### src/rtl/coin_acceptor.sv
// coin_acceptor: synchronises and debounces coin sensor lines, then either
// pulses the accepted coin to the vending machine or opens the reject flap.
`default_nettype none

module coin_acceptor #(
    parameter int DEBOUNCE_CYCLES = 4,
    parameter int REJECT_HOLD     = 8
) (
    input  logic       clk,
    input  logic       reset,
    input  logic [3:0] coin_raw,
    input  logic       accept_en,
    output logic [3:0] coin_insert,
    output logic       reject_gate,
    output logic [6:0] coin_value,
    output logic [7:0] coin_count,
    output logic       fault
);

    typedef enum logic [2:0] {
        S_IDLE         = 3'd0,
        S_DEBOUNCE     = 3'd1,
        S_ACCEPT       = 3'd2,
        S_REJECT       = 3'd3,
        S_WAIT_RELEASE = 3'd4
    } state_t;

    localparam logic [3:0] C_DEB  = 4'(DEBOUNCE_CYCLES);
    localparam logic [7:0] C_HOLD = 8'(REJECT_HOLD);

    state_t     state_q, state_d;
    logic [3:0] sync1_q, sync2_q;
    logic [3:0] cnt_q, cnt_d;
    logic [7:0] hold_q, hold_d;
    logic [3:0] cap_q, cap_d;
    logic [3:0] insert_q, insert_d;
    logic       reject_q, reject_d;
    logic [6:0] value_q, value_d;
    logic [7:0] count_q, count_d;
    logic       fault_q, fault_d;

    logic [3:0] w_sample;
    logic       w_onehot;
    logic [6:0] w_cents;

    assign w_sample = sync2_q;
    assign w_onehot = (cap_q != 4'd0) && ((cap_q & (cap_q - 4'd1)) == 4'd0);

    always_comb begin
        w_cents = value_q;
        case (cap_q)
            4'b0001: w_cents = 7'd10;
            4'b0010: w_cents = 7'd20;
            4'b0100: w_cents = 7'd50;
            4'b1000: w_cents = 7'd100;
            default: w_cents = value_q;
        endcase
    end

    always_comb begin
        state_d  = state_q;
        cnt_d    = cnt_q;
        hold_d   = hold_q;
        cap_d    = cap_q;
        insert_d = 4'd0;
        reject_d = reject_q;
        value_d  = value_q;
        count_d  = count_q;
        fault_d  = fault_q;

        case (state_q)
            S_IDLE: begin
                if (w_sample != 4'd0) begin
                    state_d = S_DEBOUNCE;
                    cap_d   = w_sample;
                    cnt_d   = 4'd1;
                end
            end
            S_DEBOUNCE: begin
                if (w_sample == 4'd0) begin
                    state_d = S_IDLE;
                    cnt_d   = 4'd0;
                end else if (w_sample != cap_q) begin
                    cap_d = w_sample;
                    cnt_d = 4'd1;
                end else if ((cnt_q + 4'd1) == C_DEB) begin
                    // Decision edge: accept_en is only looked at here.
                    cnt_d = 4'd0;
                    if (w_onehot && accept_en) begin
                        state_d  = S_ACCEPT;
                        insert_d = cap_q;
                        value_d  = w_cents;
                        if (count_q != 8'hFF) begin
                            count_d = count_q + 8'd1;
                        end
                    end else begin
                        state_d  = S_REJECT;
                        reject_d = 1'b1;
                        hold_d   = 8'd1;
                        if (!w_onehot) begin
                            fault_d = 1'b1;
                        end
                    end
                end else begin
                    cnt_d = cnt_q + 4'd1;
                end
            end
            S_ACCEPT: begin
                state_d = S_WAIT_RELEASE;
                cnt_d   = 4'd0;
            end
            S_REJECT: begin
                if (hold_q == C_HOLD) begin
                    state_d  = S_WAIT_RELEASE;
                    reject_d = 1'b0;
                    hold_d   = 8'd0;
                    cnt_d    = 4'd0;
                end else begin
                    hold_d = hold_q + 8'd1;
                end
            end
            S_WAIT_RELEASE: begin
                // The coin must be seen gone for a full debounce window.
                if (w_sample != 4'd0) begin
                    cnt_d = 4'd0;
                end else if ((cnt_q + 4'd1) == C_DEB) begin
                    state_d = S_IDLE;
                    cnt_d   = 4'd0;
                end else begin
                    cnt_d = cnt_q + 4'd1;
                end
            end
            default: begin
                state_d = S_IDLE;
                cnt_d   = 4'd0;
            end
        endcase
    end

    always_ff @(posedge clk or negedge reset) begin
        if (!reset) begin
            state_q  <= S_IDLE;
            sync1_q  <= 4'd0;
            sync2_q  <= 4'd0;
            cnt_q    <= 4'd0;
            hold_q   <= 8'd0;
            cap_q    <= 4'd0;
            insert_q <= 4'd0;
            reject_q <= 1'b0;
            value_q  <= 7'd0;
            count_q  <= 8'd0;
            fault_q  <= 1'b0;
        end else begin
            state_q  <= state_d;
            sync1_q  <= coin_raw;
            sync2_q  <= sync1_q;
            cnt_q    <= cnt_d;
            hold_q   <= hold_d;
            cap_q    <= cap_d;
            insert_q <= insert_d;
            reject_q <= reject_d;
            value_q  <= value_d;
            count_q  <= count_d;
            fault_q  <= fault_d;
        end
    end

    assign coin_insert = insert_q;
    assign reject_gate = reject_q;
    assign coin_value  = value_q;
    assign coin_count  = count_q;
    assign fault       = fault_q;

endmodule

`default_nettype wire

### config.mk
export PLATFORM = ihp-sg13g2
export DESIGN_NAME = coin_acceptor
export DESIGN_NICKNAME = d
export VERILOG_FILES = /design/src/rtl/coin_acceptor.sv
export SDC_FILE = /design/constraint.sdc
export NUM_CORES = 1
export LEC_CHECK = 0
export BUFFER_PORTS_ARGS = -buffer_cell sg13g2_buf_2
export CORE_MARGIN = 24
export CORE_UTILIZATION = 58
export CTS_BUF_LIST = sg13g2_buf_4 sg13g2_buf_8 sg13g2_buf_16
export DETAILED_ROUTE_END_ITERATION = 10
export PLACE_DENSITY = 0.91
export SLEW_MARGIN = 20
export SYNTH_ARGS = -nofsm -noshare
export SYNTH_HDL_FRONTEND = slang
export SYNTH_SLANG_ARGS = --single-unit
### constraint.sdc
create_clock -name clk -period 1.45 [get_ports clk]
set_input_delay 0.29 -clock clk [delete_from_list [all_inputs] [get_ports clk]]
set_output_delay 0.29 -clock clk [all_outputs]
set_load 0.005 [all_outputs]
==> summary.txt <==
Logic synthesis
  • Mapped Avg Cell Area: 17.9 µm²
  • Xor/xnor share of the synthesized area: 4.26%
  • Share of the yosys chip area belonging to registers: 52.0%
  • Synth warn: 1
  • Mapped Nets: 255
  • Post-synthesis compound-gate area fraction: 8.47%
  • Simple-gate share of the synthesized area: 23.6%
  • Synthesis-stage register bit count: 47
  • Mapped Area: 4430 µm²
  • Main combinational cell family by area after synthesis: simple AND/OR/NAND/NOR gates
  • Top_reg_cell synth: dfrbpq_1
  • Mux cell area share after synthesis: 5.36%
  • Cell variety after synth: 35
  • Syn Inst Count: 248

Power and ir drop
  • Cell-internal power: 0.00240 W
  • Switching power: 0.000667 W
  • Power density over the cells: 638 nW/µm²
  • Clock Power Share: 16.0%
  • Logic gate share of total power: 16.5%
  • Sw Ratio: 21.8%
  • Leak: 182 nW
  • Worst vdd ir: 4.57 mV
  • Seq pwr share: 67.5%

Placement
  • Placed Area: 4620 µm²
  • Post-DP HPWL: 5.45 mm
  • Routability cong.: 0.480
  • Pre-CTS setup slack: 0.0358 ns
  • IO buf count: 26

Routing
  • Via density: 6.51
  • Drt total wl: 7.06 mm
  • Top layer in use: Metal4
  • Wire length on Metal2: 3.46 mm
  • Metal4 WL post-DR: 395 µm
  • Via count: 1934
  • DR WL/cell: 23.8 µm
  • Drt drc: 0
  • Metal3 wire len: 3.20 mm
  • Drt first pass iters: 4
  • Final ANT Viol Nets: 0
  • DRT iter0 DRCs: 173

Timing
  • Fmax: 0.725 GHz
  • Slew HR: 84.5%
  • Final Max Slew Viols: 0
  • Post-route setup slack: 0.0702 ns
  • Period utilization: 95.2%
  • Max-fanout violation count: 0
  • Min cycle time layout: 1.38 ns
  • Final setup violation count: 0
  • Least-Margin Pin Slew: 0.390 ns
  • Final Hold Viols: 0
  • Clk_skew: 0.00916 ns

Clock tree
  • Root Buffer: buf_4
  • CTS sink count: 47
  • CTS max path bufs: 2
  • CTS Hold Bufs: 0
  • CTS tree: built
  • CTS Buf Count: 9
  • Worst-Skew Late Latency: 0.23 ns
  • CTS H-tree lvls: 3
  • Clk pin slew, worst setup/hold paths: 0.04 ns

Critical path
  • CP Data Required Time: 1.55 ns
  • Critical Path AT: 1.48 ns
  • Peak fanout along the critical path: 8
  • Crit-path slowest cell: dfrbpq_1
  • CP endpoint kind: flop
  • CP max stage delay: 0.28 ns
  • Critical path class: flop to flop
  • CP startpoint kind: flop
  • Worst path cell trace: xor2_1, a22oi_1, buf_1, nor4_2, buf_2, nand4_1, xnor2_1

GRT
  • Largest net degree at the start of global routing: 9
  • GRT Overall Usage: 5.63%
  • Vias in the first global route: 1860
  • GRT overflow: 0
  • First-pass GRT wire length: 11.6 mm
  • Initial antenna violation count: 0

Floorplan
  • # IOs: 28
  • Core area: 7260 µm²
  • Initial Util: 61.0%
  • Die width: 135 µm
  • Die ar.: 18300 µm²
  • Num rows: 22
  • Tap Cells: 0
  • Chip Height: 135 µm

Run
  • Maximum capacitance violations: 0

Layout
  • P&R area growth vs syn: 8.52%
  • Share of cells above drive strength 1: 15.2%
  • Fin nets: 305
  • Fill cell count: 334
  • Ant. Diodes: 0
  • Design Area, Final: 4810 µm²
  • Final core utilization: 66.2%

Outcome
  • Status: finished, final reports clean

Min path
  • Worst hold path type: primary input to flop
==> cells in the mapped netlist (5+ instances only) <==
cell | instances | share of area, %
nor4_1 | 9 | 2.2
nand3_1 | 7 | 1.4
a221oi_1 | 5 | 1.6
nor2_1 | 13 | 2.1
nand2b_1 | 7 | 1.4
nor3_1 | 16 | 3.3
mux2_1 | 12 | 4.9
buf_1 | 6 | 0.98
o21ai_1 | 13 | 2.7
a21oi_1 | 10 | 2.0
xnor2_1 | 11 | 3.6
and2_1 | 15 | 3.1
dfrbpq_1 | 47 | 52
inv_1 | 12 | 1.5
nand2_1 | 20 | 3.3
nand4_1 | 7 | 1.7
==> critical path: cells and delay by family, from the launching register on <==
family | cells | cell delay [ns]
AND/OR/NAND/NOR | 2 | 0.26
XOR/XNOR | 2 | 0.29
buffers and inverters | 2 | 0.25
AO/OA/AOI/OAI | 1 | 0.17
flip-flops | 1 | 0.28
==> power groups by stage <==
stage                     combinational, W  clock, W  sequential [W]
after global routing              0.000563  0.000563         0.00209
after detailed placement          0.000487         0         0.00209
final                             0.000505  0.000492         0.00207
after global placement            0.000468         0         0.00208
after floorplan                   0.000414         0         0.00206
after CTS                         0.000489  0.000511         0.00206
==> cell type report <==
| class | count | area, µm² | area share (%) |
|---|---|---|---|
| tie cells | 1 | 7.26 | 0.151 |
| repair buffers | 53 | 445 | 9.25 |
| clock buffers | 9 | 131 | 2.72 |
| clock inverters | 1 | 5.44 | 0.113 |
| inverters | 12 | 65.3 | 1.36 |
| flip-flops and latches | 47 | 2300 | 47.9 |
| multi-input cells | 174 | 1850 | 38.5 |
==> stage by stage <==
stage | cells | hold WS [ns] | setup TNS, ns | total power (W)
5_1_grt | 297 | 0.119 | -0.0246 | 0.00321
4_1_cts | 292 | 0.139 | 0 | 0.00306
3_5_place_dp | 282 | 0.186 | 0 | 0.00257
3_3_place_gp | 282 | 0.184 | 0 | 0.00255
6_report | 297 | 0.153 | 0 | 0.00307
2_1_floorplan | 248 | 0.184 | 0 | 0.00247
==> cell families after synthesis <==
logic type,Yosys count
xor gates and xnor gates,13
buffers and inverters,26
and+or+nand+nor,112
muxes,13
AOI/OAI and AO/OA,36
other,1
DFF,47
==> state kept, by name, summed over array words and instances, names as in the netlist <==
name,cells
state_q,3
cap_q,4
coin_insert,4
sync2_q,4
coin_value,6
sync1_q,4
reject_gate,1
cnt_q,4
hold_q,8
coin_count,8
fault,1
==> timing repair <==
action                                  CTS  global route
endpoints found under the setup margin    0            16
setup buffers                             0             5
resized for setup                         0             1
==> cells in the final DEF, fill, tap and decap left out, types with 9 or more instances in the layout <==
master,netlist,routed
a21oi_1,10,10
and2_1,15,15
buf_1,6,23
buf_2,2,29
buf_4,2,10
dfrbpq_1,47,47
inv_1,12,13
mux2_1,12,12
nand2_1,20,20
nor2_1,13,12
nor3_1,16,16
nor4_1,9,9
o21ai_1,13,13
xnor2_1,11,11
==> layer usage <==
layer | up-vias | global-route usage, %
Metal5 | - | 0
Metal4 | 0 | 0.102
Metal3 | 68 | 8.89
Metal2 | 864 | 14.1
Metal1 | 1002 | -
==> worst paths after layout <==
| kind | startpoint | end | slack, ns | cells after the start |
|---|---|---|---|---|
| max | cap_q[3] | coin_count[2] | 0.07 | 7 |
| min | coin_raw[0] | sync1_q[0] | 0.15 | 1 |
| max reg2reg | cap_q[3] | coin_count[2] | 0.07 | 7 |
| min reg2reg | sync1_q[0] | sync2_q[0] | 0.19 | 0 |
| max in group asynchronous | reset | sync1_q[0] | 0.71 | 3 |
| min in group asynchronous | reset | hold_q[0] | 0.43 | 2 |
Power figures use the tool's default switching activity.
